## src/rtl/serial_bit_deser_if.sv

```systemverilog
// rtl/serial_bit_deser_if.sv - serial bit input and parallel word output handshake bundle
interface serial_bit_deser_if #(
    parameter int WIDTH = 8
) ();
    logic             s_valid;
    logic             s_bit;
    logic             s_sof;
    logic             s_ready;
    logic             m_valid;
    logic [WIDTH-1:0] m_data;
    logic             m_ready;

    modport slave (
        input  s_valid, s_bit, s_sof, m_ready,
        output s_ready, m_valid, m_data
    );

    modport master (
        output s_valid, s_bit, s_sof, m_ready,
        input  s_ready, m_valid, m_data
    );
endinterface

```

## src/rtl/serial_bit_deser.sv

```systemverilog
// rtl/serial_bit_deser.sv - serial-in parallel-out deserializer with one word of output buffering
module serial_bit_deser #(
    parameter int WIDTH     = 8,
    parameter bit LSB_FIRST = 1'b1
) (
    input  logic                clk,
    input  logic                rst_n,
    serial_bit_deser_if.slave   bus,
    output logic                err_frame,
    output logic [7:0]          frame_err_cnt
);
    localparam int CW = $clog2(WIDTH + 1);

    typedef enum logic [1:0] {ST_EMPTY, ST_SHIFT, ST_FULL} state_t;

    state_t           state_q, state_d;
    logic [CW-1:0]    count_q, count_d;
    logic [WIDTH-1:0] shift_q, shift_d;
    logic [WIDTH-1:0] data_q, data_d;
    logic             valid_q, valid_d;
    logic             err_q, err_d;
    logic [7:0]       cnt_q, cnt_d;

    logic             bit_acc;
    logic             word_acc;
    logic             restart;
    logic             last_bit;
    logic             out_free;
    logic [CW-1:0]    pos;
    logic [CW-1:0]    idx;
    logic [WIDTH-1:0] base;
    logic [WIDTH-1:0] word;

    // Ready depends only on state so the serial side never sees m_ready combinationally.
    assign bus.s_ready    = (state_q != ST_FULL);
    assign bus.m_valid    = valid_q;
    assign bus.m_data     = data_q;
    assign err_frame      = err_q;
    assign frame_err_cnt  = cnt_q;

    // Next-state: place incoming bit, complete words, and hand them to the output register.
    always_comb begin
        state_d  = state_q;
        count_d  = count_q;
        shift_d  = shift_q;
        data_d   = data_q;
        valid_d  = valid_q;
        err_d    = 1'b0;
        cnt_d    = cnt_q;

        bit_acc  = bus.s_valid && (state_q != ST_FULL);
        word_acc = valid_q && bus.m_ready;
        restart  = bit_acc && bus.s_sof && (count_q != '0);
        // A restart makes the current bit position 0 of a fresh word.
        pos      = restart ? '0 : count_q;
        idx      = LSB_FIRST ? pos : (CW'(WIDTH - 1) - pos);
        base     = (pos == '0) ? '0 : shift_q;
        word     = base | ({{(WIDTH-1){1'b0}}, bus.s_bit} << idx);
        last_bit = bit_acc && !restart && (count_q == CW'(WIDTH - 1));
        out_free = !valid_q || word_acc;

        if (word_acc) begin
            valid_d = 1'b0;
        end

        case (state_q)
            ST_FULL: begin
                // Held word moves into the slot being vacated, keeping m_valid high.
                if (word_acc) begin
                    data_d  = shift_q;
                    valid_d = 1'b1;
                    shift_d = '0;
                    count_d = '0;
                    state_d = ST_EMPTY;
                end
            end
            default: begin
                if (bit_acc) begin
                    if (restart) begin
                        err_d = 1'b1;
                        if (cnt_q != 8'hFF) begin
                            cnt_d = cnt_q + 8'd1;
                        end
                    end
                    if (last_bit) begin
                        if (out_free) begin
                            data_d  = word;
                            valid_d = 1'b1;
                            shift_d = '0;
                            count_d = '0;
                            state_d = ST_EMPTY;
                        end else begin
                            shift_d = word;
                            count_d = CW'(WIDTH);
                            state_d = ST_FULL;
                        end
                    end else begin
                        shift_d = word;
                        count_d = pos + 1'b1;
                        state_d = ST_SHIFT;
                    end
                end
            end
        endcase
    end

    // State register; reset discards any partial or held word without flagging an error.
    always_ff @(posedge clk or negedge rst_n) begin
        if (!rst_n) begin
            state_q <= ST_EMPTY;
            count_q <= '0;
            shift_q <= '0;
            data_q  <= '0;
            valid_q <= 1'b0;
            err_q   <= 1'b0;
            cnt_q   <= 8'd0;
        end else begin
            state_q <= state_d;
            count_q <= count_d;
            shift_q <= shift_d;
            data_q  <= data_d;
            valid_q <= valid_d;
            err_q   <= err_d;
            cnt_q   <= cnt_d;
        end
    end
endmodule
```

## src/flat_wrapper.sv

```systemverilog
// flat-port wrapper written by rule: the top's interface ports become plain ports
module serial_bit_deser_flat 
#(
    parameter int WIDTH     = 8,
    parameter bit LSB_FIRST = 1'b1
)
  (clk, rst_n, err_frame, frame_err_cnt, bus_s_valid, bus_s_bit, bus_s_sof, bus_m_ready, bus_s_ready, bus_m_valid, bus_m_data);
  serial_bit_deser_if #(.WIDTH(WIDTH)) bus_i ();
  input  logic clk;
  input  logic rst_n;
  output logic err_frame;
  output logic [7:0] frame_err_cnt;
  input wire logic [$bits(bus_i.s_valid)-1:0] bus_s_valid;
  input wire logic [$bits(bus_i.s_bit)-1:0] bus_s_bit;
  input wire logic [$bits(bus_i.s_sof)-1:0] bus_s_sof;
  input wire logic [$bits(bus_i.m_ready)-1:0] bus_m_ready;
  output wire logic [$bits(bus_i.s_ready)-1:0] bus_s_ready;
  output wire logic [$bits(bus_i.m_valid)-1:0] bus_m_valid;
  output wire logic [$bits(bus_i.m_data)-1:0] bus_m_data;
  assign bus_i.s_valid = bus_s_valid;
  assign bus_i.s_bit = bus_s_bit;
  assign bus_i.s_sof = bus_s_sof;
  assign bus_i.m_ready = bus_m_ready;
  assign bus_s_ready = bus_i.s_ready;
  assign bus_m_valid = bus_i.m_valid;
  assign bus_m_data = bus_i.m_data;
  serial_bit_deser #(.WIDTH(WIDTH), .LSB_FIRST(LSB_FIRST)) u_core (.clk(clk), .rst_n(rst_n), .bus(bus_i), .err_frame(err_frame), .frame_err_cnt(frame_err_cnt));
endmodule
```

## config.mk

```make
export PLATFORM = ihp-sg13g2
export DESIGN_NAME = serial_bit_deser_flat
export DESIGN_NICKNAME = d
export VERILOG_FILES = /design/src/rtl/serial_bit_deser_if.sv /design/src/rtl/serial_bit_deser.sv /design/src/flat_wrapper.sv
export SDC_FILE = /design/constraint.sdc
export NUM_CORES = 1
export LEC_CHECK = 0
export BUFFER_PORTS_ARGS = -buffer_cell sg13g2_buf_2
export CAP_MARGIN = 20
export CORE_MARGIN = 17
export CORE_UTILIZATION = 61
export CTS_CLUSTER_SIZE = 8
export DETAILED_ROUTE_END_ITERATION = 7
export MAX_ROUTING_LAYER = Metal4
export PLACE_DENSITY_LB_ADDON = 0.08
export SLEW_MARGIN = 10
export SYNTH_ARGS = -nofsm -noshare
export SYNTH_HDL_FRONTEND = slang
export SYNTH_SLANG_ARGS = --single-unit
```

## constraint.sdc

```tcl
create_clock -name clk -period 2.4 [get_ports clk]
set_input_delay 0 -clock clk [delete_from_list [all_inputs] [get_ports clk]]
set_output_delay 0 -clock clk [all_outputs]
set_load 0.02 [all_outputs]
```

# Word level (Yosys, flattened, before mapping)
# Index checks and enable logic that the tools add are counted.
# W data, S select, Z words.
dict set report word_totals {
  register_bits 32
  word_cells 65
  out_inout_bits 19
  input_bits 6
}
dict set report op_classes {
  bitwise_logic 2
  n_eq_ne 5
  n_addsub 2
  n_reduce_logical 17
  shifts 1
  muxes 31
}
# op n
set op_table {}
lappend op_table {{$mux W8} 11}
lappend op_table {{$mux W4} 6}
lappend op_table {{$mux W2} 5}
lappend op_table {{$mux W1} 9}
lappend op_table {{$add A8 B1 Y8 const B} 1}
lappend op_table {{$ne A8 B8 Y1 const B} 1}
lappend op_table {{$or A8 B8 Y8} 1}
lappend op_table {{$reduce_and A4 Y1} 2}
lappend op_table {{$shl A1 B4 Y8} 1}
lappend op_table {{$logic_and A1 B1 Y1} 6}
lappend op_table {{$reduce_bool A2 Y1} 3}
lappend op_table {{$add A4 B1 Y4 const B} 1}
lappend op_table {{$eq A4 B3 Y1 const B} 1}
lappend op_table {{$logic_not A4 Y1} 1}
lappend op_table {{$reduce_bool A4 Y1} 1}
lappend op_table {{$eq A2 B2 Y1 const B} 1}
lappend op_table {{$logic_not A1 Y1} 2}
lappend op_table {{$ne A2 B1 Y1 const B} 1}
lappend op_table {{$ne A2 B2 Y1 const B} 1}
lappend op_table {{$reduce_and A2 Y1} 1}
lappend op_table {{$logic_or A1 B1 Y1} 1}
lappend op_table {{$not A1 Y1} 1}

# Longest topological paths before layout
# Gate-level depths: netlist of the first run.
dict set report depth {
  depth_word 12
  ltp_mapped 7
  mapped_depth_nobuf 6
}

# Worst setup path before layout of the first run
# No wires, ideal clock.
dict set report synth_path {
  kind {flip-flop to flip-flop}
  startpoint {register u_core.cnt_q[0], in the netlist u_core.frame_err_cnt[0]}
  endpoint {register u_core.cnt_q[5], in the netlist u_core.frame_err_cnt[5]}
  period_less_slack_ns 1.082
  setup_time_ns 0.127
  t_arrival_ns 0.954
  stages_incl_launch_ff 5
  required_ns 2.273
  setup_slack_ns 1.318
  n_path_buf 0
  path_cell_list {dfrbpq_1 nand4_1 o21ai_1 or3_1 xnor2_1}
}
dict set report synth_between {
  elab_chain_cells 2
  word_cells_on_any_way 3
  cone_classes {1 x add/sub; 1 x eq/ne; 1 x reduce/logical}
}
# item line
set synth_rtl {}
lappend synth_rtl {{start, declared} serial_bit_deser.sv:22} ;# logic [7:0] cnt_q, cnt_d;
lappend synth_rtl {{start signal, assigned} serial_bit_deser.sv:124} ;# cnt_q <= cnt_d;
lappend synth_rtl {{parallel branches: the longest is 2 deep, another holds $add A8 B1 Y8} -}
# Parallel ways; which one is timed is not known.
# A chain may end at the register's enable or synchronous reset.

# Worst setup path after layout of the first run
dict set report layout_path {
  startpoint {register u_core.count_q[1]}
  endpoint {register u_core.data_q[1], in the netlist u_core.bus.m_data[1]}
}
dict set report layout_between {
  elab_chain_cells 10
  word_cells_on_any_way 17
  cone_classes {1 x eq/ne; 1 x shift; 6 x mux; 1 x bitwise; 8 x reduce/logical}
}
# item line
set layout_rtl {}
lappend layout_rtl {{start, declared} serial_bit_deser.sv:17} ;# logic [CW-1:0] count_q, count_d;
lappend layout_rtl {{start signal, assigned} serial_bit_deser.sv:119} ;# count_q <= count_d;
lappend layout_rtl {{$reduce_bool A4 Y1} serial_bit_deser.sv:53} ;# restart = bit_acc && bus.s_sof && (count_q != '0);
lappend layout_rtl {{$logic_and A1 B1 Y1} serial_bit_deser.sv:53}
lappend layout_rtl {{$mux W4} serial_bit_deser.sv:55} ;# pos = restart ? '0 : count_q;
lappend layout_rtl {{$logic_not A4 Y1} serial_bit_deser.sv:57} ;# base = (pos == '0) ? '0 : shift_q;
lappend layout_rtl {{$mux W8} serial_bit_deser.sv:57}
lappend layout_rtl {{$or A8 B8 Y8} serial_bit_deser.sv:58} ;# word = base | ({{(WIDTH-1){1'b0}}, bus.s_bit} << idx);
lappend layout_rtl {{$mux W8} serial_bit_deser.sv:86} ;# if (out_free) begin
lappend layout_rtl {{$mux W8} serial_bit_deser.sv:85} ;# if (last_bit) begin
lappend layout_rtl {{$mux W8} serial_bit_deser.sv:78} ;# if (bit_acc) begin
lappend layout_rtl {{$mux W8} serial_bit_deser.sv:66} ;# case (state_q)
lappend layout_rtl {{end signal, assigned} serial_bit_deser.sv:121} ;# data_q <= data_d;
lappend layout_rtl {{end, declared} serial_bit_deser.sv:19} ;# logic [WIDTH-1:0] data_q, data_d;
# Several ways; a longest one is shown, not always the timed one. The select of a mux whose other input is x is not followed.

==> summary.txt, run 1 <==
Critical path
  – Slowest cell on the critical path: dfrbpq_1
  – Worst path max stage delay: roughly 0.24 ns
  – CP Data Required Time: 2.48 ns
  – WP data arrival: between 1 and 1.5 ns
  – Delay-heaviest family, CP: buffers and inverters
  – Worst R2R End: u_core.bus.m_data[1]
  – Worst setup SP type: register
  – Crit Path Class: register to register
  – R2r worst-path depth: 6
  – Reg2reg setup slack: just over 1 ns
  – CP cell instances: buf_1, nand2_2, nor4_2, o21ai_1, buf_1, o21ai_1
  – Worst Path Max Fanout: 7
  – CP bufs+invs: 2
  – Critical Path End Type: register
  – Worst r2r src: u_core.count_q[1]

Place
  – Port Buf Inserts: 24
  – DP Wirelength: between 4 and 5 mm
  – Final GP Congestion: roughly 0.6

Global route
  – Largest net degree at the start of global routing: 9
  – GRT Util Overall: a little over a tenth
  – Antenna violations before repair: 0
  – First-pass GRT wire length: ~8.9 mm
  – Vias in the first global route: 1,448
  – Grt ovf: 0

STA
  – Fin crit period: 1.39 ns
  – Max-fanout violation count: 0
  – Max_slew headroom: 86.3%
  – Period Utilization, post-route: just under 60%
  – Post-Route Skew: about 0.0046 ns
  – Final hold viol count: 0
  – Fmax: 0.720 GHz
  – Max-slew violations: 0
  – Worst slew pin tran: approximately 0.34 ns
  – RSZ-0062 raised after global routing: no
  – Final setup fails: 0
  – Final TNS setup: 0 ns

Yosys
  – Largest family of logic cells by synthesized area: simple AND/OR/NAND/NOR gates
  – Seq/Total Area, Yosys: 51.2%
  – Synth Register Bits: 32
  – Post-synthesis compound-gate area fraction: 14.4%
  – Simple logic cell fraction of the synthesized area: around a quarter
  – Syn_nets: between 150 and 200
  – Synth area leader: dfrbpq_1
  – XOR/XNOR Fraction of Synth Area: under 10%
  – Cell area after synthesis: about 3000 µm²
  – Synthesis warning total: 1
  – Cells after Synth: 181
  – Post-synthesis mux area share: 1.78%
  – Synth area leaders: dfrbpq_1, nand2_1, a21o_1
  – Syn Area/Cell: ~17 µm²
  – Distinct cells, synth: 33
  – Synth top area share: 51.2%

Die
  – Chip height: around 100 µm
  – Num rows: 18
  – Die Area: 11,000 µm²
  – Starting Density: approximately 64%
  – IO Count: 25
  – Tapcells: 0
  – Die Wd: roughly 100 µm
  – Core Box Area: 4800 µm²

Clock network
  – H-tree levels: 3
  – Clock Latency Late Sink: around 0.21 ns
  – Total CTS buffers: 9
  – Post-CTS Repair Setup Buffers: 0
  – CTS tree: done
  – Clock sink count: 32
  – Cts repair resizes: 0
  – Clk slew on worst S/H paths: 0.04 ns
  – CTS root buf: buf_4
  – Clock Path Buffers: 2

Min path
  – Hold Path Class: input pin to register
  – Min-Delay Endpoint: u_core.count_q[1]
  – Hold path depth: 3
  – Worst hold path startpoint: bus_s_sof

Routing
  – Via density: about 6.4
  – DR iter-0 viols: 129
  – DRC: 0
  – DRT Metal2 WL: approximately 2.8 mm
  – DR WL/cell: about 24 µm
  – Drt total wl: between 5 and 6 mm
  – Metal3 Wirelength: ~2.2 mm
  – Vias: approximately 1,400
  – Length of the first detailed-routing pass in iterations: 4
  – WL Metal4: ~300 µm
  – Routed Antenna Nets: 0

Run status
  – Status: completed

Power and ir drop
  – Pwr/cell area: around 440 nW/µm²
  – Peak supply drop: 3.06 mV
  – Leak pwr: 106 nW

Cells and area
  – Nets: 227
  – Area delta synth->final: 10.7%
  – Proportion of layout cells with a drive suffix above 1: 19.2%
  – Post-layout util: 70.7%
  – Diode count: 0

Flow run
  – Max-cap viol count: 0
per-stage QoR:
step / hold WS (ns) / std cells / cell area, µm² / power, W / setup WS, ns
finish: 0.0200 / 219 / 3390 / 0.00148 / 1.01
global route: 0.0101 / 219 / 3390 / 0.00155 / 0.861
CTS: 0.00616 / 219 / 3390 / 0.00149 / 1.02
detailed placement: 0.200 / 208 / 3230 / 0.00124 / 1.04
global placement: 0.196 / 208 / 3230 / 0.00122 / 1.10
floorplan: 0.0814 / 181 / 3060 / 0.00114 / 1.32
worst register-to-register path: stages (launching register included):
cell	delay, ns
dfrbpq_1	0.24
buf_1	0.19
nand2_2	0.15
nor4_2	0.19
o21ai_1	0.23
buf_1	0.16
o21ai_1	0.11
cell usage in the layout (no fill, tap or decap):
cell and count:
dfrbpq_1 32, buf_2 24, nand2_1 23, nor2_1 15, o21ai_1 12, a21oi_1 11
a21o_1 10, inv_1 10, buf_1 10, buf_4 9, nand2b_1 7, a22oi_1 7
nand3_1 6, nor3_1 5, and2_1 5, xnor2_1 4, nor2b_1 3, nand4_1 3
xor2_1 3, mux2_1 3, nor4_2 2, or3_1 2, nor4_1 2, dlygate4sd3_1 2
nor2b_2 1, inv_2 1, nor3_2 1, nand2_2 1, and3_2 1, a21oi_2 1
or4_1 1, and2_2 1, a221oi_1 1
registers in the layout (all words and copies together), names as in the netlist:
name	cells
u_core.bus.m_data	8
u_core.state_q	2
u_core.bus.m_valid	1
u_core.frame_err_cnt	8
u_core.err_frame	1
u_core.count_q	4
u_core.shift_q	8
layer usage:
layer   vias up  track usage (%)  part of all wire (%)
Metal5        -                -                     0
Metal2      631             19.9                    52
Metal3       55             10.9                    42
Metal1      720                -                     -
Metal4        0            0.267                   5.6
cells in the mapped netlist (all sizes together):
master,count
a21o,10
a21oi,12
a221oi,1
a22oi,7
and2,6
and3,1
buf,7
dfrbpq,32
inv,11
mux2,3
nand2,24
nand2b,7
nand3,6
nand4,3
nor2,15
nor2b,4
nor3,6
nor4,4
o21ai,12
or3,2
or4,1
xnor2,4
xor2,3
where the power goes:
part | switching [W] | total, W | internal (W)
sequential | 0.0000584 | 0.000925 | 0.000866
clock | 0.000113 | 0.000250 | 0.000137
combinational | 0.000179 | 0.000305 | 0.000125
total | 0.000351 | 0.00148 | 0.00113
worst max-delay path by stage:
stage                       startpoint                       to  cells past startpoint
2_1_floorplan  u_core.frame_err_cnt[0]  u_core.frame_err_cnt[5]                      4
3_3_place_gp         u_core.count_q[1]     u_core.bus.m_data[1]                      6
3_5_place_dp         u_core.count_q[1]     u_core.bus.m_data[1]                      6
4_1_cts              u_core.count_q[1]     u_core.bus.m_data[1]                      6
5_1_grt              u_core.count_q[1]     u_core.bus.m_data[1]                      6
6_report             u_core.count_q[1]     u_core.bus.m_data[1]                      6
layout make-up:
type | count | area [µm²]
Sequential cell | 32 | 1570
Fill cell | 227 | 1410
Multi-Input combinational cell | 131 | 1310
Timing Repair Buffer | 36 | 323
Clock buffer | 9 | 131
Inverter | 11 | 61.7
timing repair:
action,4_1_cts,5_1_grt
hold buffers,2,0
endpoints found under the setup margin,0,0
hold endpoints to repair,5,0
cells by family after synthesis:
family	after synthesis
flops	32
xor+xnor	7
buf+inv	18
simple gates	79
mux	3
compound gates	42
(Power assumes the default switching activity.)
==> inputs of run 2 (changes only) <==
- ABC_AREA: not set -> 1
- CORE_UTILIZATION: 61 -> 51
- clock period: 2.4 -> 1.2 ns (I/O delays scaled with it)
==> run 2 against run 1 <==
  * Clock skew grew 0.00059 ns
  * Highest routed layer unchanged
  * Critical path type unchanged
  * Maximum frequency grew 19%
  * Largest power group unchanged
  * Sequential power grew 94%
  * Register-to-register slack lost 0.98 ns
==> summary.txt, run 2 <==
Run status
  – Status: completed

Die
  – Core Box Area: around 5500 µm²
  – Num rows: 19
  – Starting Density: between 50% and 60%
  – Chip height: approximately 110 µm
  – Tapcells: 0
  – Die Wd: 111 µm
  – Die Area: 12,300 µm²
  – IO Count: 25

Critical path
  – Worst path max stage delay: about 0.22 ns
  – Crit Path Class: register to register
  – CP Launch Point: u_core.state_q[0]
  – CP cell instances: inv_2, nand2_2, nand3_1, nand3_1, nor3_2, nor2_1, buf_8, nand2_1, o21ai_1
  – Worst r2r src: u_core.state_q[0]
  – Reg2reg setup slack: about 0.028 ns
  – Delay-heaviest family, CP: simple AND/OR/NAND/NOR gates
  – Slowest cell on the critical path: nand3_1
  – Critical Path End Type: register
  – Worst setup SP type: register
  – WP data arrival: 1.25 ns
  – CP bufs+invs: 2
  – Most frequent CP cell: nand3_1
  – Worst Path Max Fanout: 8
  – CP Data Required Time: 1.28 ns

Cells and area
  – Diode count: 0
  – Area delta synth->final: 20.5%
  – Commonest cells after routing, fill and taps aside: nand2_1, dfrbpq_1, buf_2
  – Proportion of layout cells with a drive suffix above 1: 24.8%
  – Layout fillers: 283
  – Leading cell type in the layout, fill and taps excluded: nand2_1
  – Nets: 270
  – Post-Layout Cell Count: around 260

Power and ir drop
  – Net Sw Frac: 22.6%
  – Pwr/cell area: roughly 800 nW/µm²
  – Switching pwr: roughly 0.00065 W
  – Comb pwr share: between 20% and 30%
  – Leak pwr: between 100 and 150 nW
  – Pint: about 0.0022 W
  – Peak supply drop: ~6.1 mV
  – Clk pwr share: about 18%
  – Sequential share of power: between 60% and 70%

Global route
  – GRT Util Overall: a little under a tenth
  – Largest net degree at the start of global routing: 9
  – Vias in the first global route: 1,539
  – Antenna violations before repair: 0
  – First-pass GRT wire length: 8.83 mm
  – Grt ovf: 0

STA
  – Max_slew headroom: 90.0%
  – Final setup fails: 0
  – Max-fanout violation count: 0
  – Post-Route Skew: ~0.0052 ns
  – RSZ-0062 raised after global routing: yes
  – Fin crit period: 1.17 ns
  – Fmax: about 0.85 GHz
  – Final TNS setup: 0 ns
  – Final hold viol count: 0
  – Worst slew pin tran: around 0.25 ns
  – Period Utilization, post-route: a little over nine tenths
  – Max-slew violations: 0

Yosys
  – Top-count cell post-synth: nand2_1
  – Synth Register Bits: 32
  – Syn Area/Cell: approximately 14 µm²
  – Cell area after synthesis: ~3000 µm²
  – Distinct cells, synth: 22
  – Synth area leaders: dfrbpq_1, nand2_1, nand3_1
  – Seq/Total Area, Yosys: 52.2%
  – Syn_nets: between 200 and 250
  – Cells after Synth: between 200 and 250
  – Synth top area share: roughly 52%
  – Post-synth top cells: nand2_1, dfrbpq_1, inv_1
  – Synth area leader: dfrbpq_1
  – Synthesis warning total: 1
  – Synth Flop Type: dfrbpq_1

Routing
  – Via density: between 5 and 6
  – DRC: 0
  – DR iter-0 viols: between 100 and 150
  – Length of the first detailed-routing pass in iterations: 4
  – Drt total wl: 5.33 mm
  – DR WL/cell: around 20 µm
  – Vias: 1,493
  – Routed Antenna Nets: 0

Clock network
  – Clk slew on worst S/H paths: ~0.04 ns
  – Clock Latency Late Sink: 0.22 ns
  – Total CTS buffers: 9
  – Clock Path Buffers: 2
  – CTS tree: done
  – Clock sink count: 32
  – CTS root buf: buf_4
  – H-tree levels: 3

Place
  – Dpl cells: about 250
  – Final GP Congestion: between 0.5 and 0.6
  – DP Wirelength: between 3 and 4 mm
  – Port Buf Inserts: 24

Min path
  – Hold Path Class: input pin to asynchronous set/reset pin

Flow run
  – Max-cap viol count: 0
run 2: worst paths after layout:
kind	cells after the start	to
min in group clk	5	u_core.shift_q[4]
max in group asynchronous	3	u_core.frame_err_cnt[1]
min reg2reg	2	u_core.bus.m_data[0]
max	9	u_core.shift_q[4]
max reg2reg	9	u_core.shift_q[4]
min	1	u_core.count_q[3]
run 2: power groups by stage:
stage | Clock [W] | Sequential, W | Combinational [W]
after floorplan | 0 | 0.00186 | 0.000268
after global placement | 0 | 0.00180 | 0.000533
after detailed placement | 0 | 0.00180 | 0.000540
after CTS | 0.000525 | 0.00179 | 0.000547
after global routing | 0.000574 | 0.00181 | 0.000644
final | 0.000512 | 0.00179 | 0.000579
run 2: per-stage QoR:
step	worst slack [ns]	power [W]	util (%)	hold slack, ns	cell area (µm²)
after global placement	0.0212	0.00233	61.1	0.173	3350
after global routing	-0.0748	0.00303	66.0	0.00210	3620
after detailed placement	-0.000717	0.00234	61.1	0.180	3350
after floorplan	0.0650	0.00213	-	0.0832	3000
after CTS	0.00578	0.00286	63.9	0.0100	3500
final	0.0280	0.00289	66.0	0.00811	3620
run 2: layer usage:
metal | global-route usage (%) | wire length, µm | vias up
Metal1 | - | - | 791
Metal2 | 16.4 | 2700 | 650
Metal3 | 10.3 | 2360 | 52
Metal4 | 0 | 268 | 0
Metal5 | - | 0 | -
run 2: cell families after synthesis:
kind of cell              after synthesis  share of synthesized area [%]
buffers and inverters                  29                           5.98
DFF                                    32                           52.2
and+or+nand+nor                       119                           31.7
xor gates and xnor gates                6                           2.90
AOI/OAI and AO/OA                      23                           7.25
run 2: cell type report:
| class | count | area, µm² | area share (%) |
|---|---|---|---|
| Inverter | 26 | 160 | 4.41 |
| Multi-Input combinational cell | 148 | 1330 | 36.7 |
| Sequential cell | 32 | 1570 | 43.4 |
| Clock buffer | 9 | 131 | 3.61 |
| Timing Repair Buffer | 47 | 430 | 11.9 |
run 2: timing repair:
item,in CTS,in global routing
setup buffers,0,3
gates resized for setup,1,26
hold endpoints to repair,1,0
pin swaps,0,6
endpoints found under the setup margin,2,23
hold buffers,1,0
==> inputs of run 3 (changes only) <==
- CORE_UTILIZATION: 51 -> 53
- CTS_BUF_LIST: not set -> sg13g2_buf_8
- SLEW_MARGIN: 10 -> not set
==> run 3 against run 2 <==
  * Clock skew decreased by 0.0024 ns
  * Hold slack improved by 0.059 ns
  * Critical path depth increased by 2
  * Utilization increased by 2.2 points
  * Clock-buffer cell count unchanged
  * Sequential share of layout area decreased by 0.60 points
  * Wire length increased by 3.1%
  * Largest cell class unchanged
  * Highest routed layer unchanged
==> summary.txt, run 3 (synthesis gave the netlist of run 2 again) <==
Place
  – Final GP Congestion: between 0.5 and 0.6
  – Port Buf Inserts: 24
  – DP Wirelength: approximately 4.1 mm

STA
  – Final setup fails: 0
  – Period Utilization, post-route: between 90% and 100%
  – Final hold viol count: 0
  – Post-Route Skew: approximately 0.0029 ns
  – Max-fanout violation count: 0
  – Max-slew violations: 0
  – Worst slew pin tran: around 0.23 ns
  – Fin crit period: between 1 and 1.5 ns
  – Fmax: roughly 0.84 GHz
  – Final hold slack: between 0.06 and 0.07 ns
  – Max_slew headroom: about nine tenths
  – RSZ-0062 raised after global routing: yes

Routing
  – Via density: between 5 and 6
  – Routed Antenna Nets: 0
  – DRC: 0
  – DR iter-0 viols: 115
  – DR WL/cell: approximately 21 µm
  – Drt total wl: 5.50 mm
  – Length of the first detailed-routing pass in iterations: 4
  – Vias: 1,499

Min path
  – Hold Path Class: input pin to asynchronous set/reset pin

Cells and area
  – Diode count: 0
  – Commonest cells after routing, fill and taps aside: nand2_1, dfrbpq_1, buf_2
  – Leading cell type in the layout, fill and taps excluded: nand2_1
  – Nets: 269
  – Area delta synth->final: 22.2%
  – Proportion of layout cells with a drive suffix above 1: approximately a quarter
  – Post-layout util: around 68%

Global route
  – Vias in the first global route: 1,549
  – Grt ovf: 0
  – First-pass GRT wire length: between 9 and 10 mm
  – Antenna violations before repair: 0
  – Largest net degree at the start of global routing: 9
  – GRT Util Overall: under 10%

Clock network
  – CTS tree: done
  – CTS root buf: buf_8
  – Clk slew on worst S/H paths: 0.03 ns
  – Clock sink count: 32
  – Clock Path Buffers: 2
  – H-tree levels: 3
  – Total CTS buffers: 9
  – Clock Latency Late Sink: roughly 0.17 ns

Die
  – Chip height: around 110 µm
  – IO Count: 25
  – Die Area: approximately 12,000 µm²
  – Core Box Area: 5380 µm²
  – Num rows: 19
  – Tapcells: 0
  – Die Wd: roughly 110 µm
  – Starting Density: 55.8%

Critical path
  – Worst Path Max Fanout: 8
  – Critical Path End Type: register
  – Worst setup SP type: register
  – CP Data Required Time: roughly 1.3 ns
  – WP data arrival: around 1.2 ns
  – Crit Path Class: register to register

Power and ir drop
  – Peak supply drop: roughly 12 mV
  – Pwr/cell area: slightly below 900 nW/µm²
  – Leak pwr: 130 nW

Flow run
  – Max-cap viol count: 0

Run status
  – Status: completed
==> run 3: cell types whose count changed in the layout (fill, tap and decap cells not counted), sizes merged <==
cell / delta
buf: -1
==> run 3: final timing paths <==
| path | start | to | slack, ns | cells after the start |
|---|---|---|---|---|
| hold reg to reg | u_core.bus.m_data[6] | u_core.bus.m_data[6] | 0.29 | 2 |
| hold / removal | rst_n | u_core.shift_q[6] | 0.07 | 1 |
| max in group asynchronous | rst_n | u_core.frame_err_cnt[1] | 0.83 | 2 |
| setup / recovery | u_core.state_q[0] | u_core.bus.m_data[2] | 0.02 | 11 |
| setup reg to reg | u_core.state_q[0] | u_core.bus.m_data[2] | 0.02 | 11 |
| min in group clk | bus_s_bit | u_core.shift_q[4] | 0.16 | 5 |
==> run 3: area by class of cell <==
type                       instances  area, µm²
fill                             272       1710
sequential                        32       1570
inverter                          26        160
multi-input combinational        148       1320
timing repair buffer              46        414
clock buffer                       9        212
==> run 3: report_power, final <==
| part | total (W) | internal, W | switching, W |
|---|---|---|---|
| combinational | 0.000570 | 0.000244 | 0.000326 |
| sequential | 0.00180 | 0.00171 | 0.0000860 |
| clock | 0.000838 | 0.000548 | 0.000290 |
==> run 3: routing by layer <==
| layer | vias up | GRT usage, % | wire length (µm) |
|---|---|---|---|
| Metal1 | 791 | - | - |
| Metal2 | 667 | 18.3 | 2890 |
| Metal3 | 41 | 10.5 | 2360 |
| Metal4 | 0 | 0 | 243 |
| Metal5 | - | - | 0 |
==> run 3: what timing repair did <==
action | in CTS | in global routing
hold endpoints to repair | 0 | 1
hold buffers | 0 | 1
gates resized for setup | 2 | 21
pin swaps | 0 | 1
setup buffers | 0 | 4
endpoints found under the setup margin | 2 | 24
==> run 3: worst max-delay path, cell delays in order (launching register included) <==
cell and delay, ns:
dfrbpq_1 0.17, inv_2 0.04, nand2_2 0.07, nand3_1 0.11
nand3_1 0.14, nor3_2 0.13, nor2b_1 0.07, nor2b_2 0.10
buf_8 0.12, inv_8 0.04, nand2_1 0.04, nand2_1 0.05
==> run 3: metrics by stage <==
stage	TNS (ns)	setup WS [ns]	total power [W]	cell area (µm²)	instances
2_1_floorplan	0	0.0650	0.00213	3000	209
3_3_place_gp	0	0.00883	0.00232	3330	247
3_5_place_dp	-0.0101	-0.0101	0.00234	3330	247
4_1_cts	0	0.00816	0.00319	3550	256
5_1_grt	-0.808	-0.0981	0.00335	3670	261
6_report	0	0.0154	0.00320	3670	261
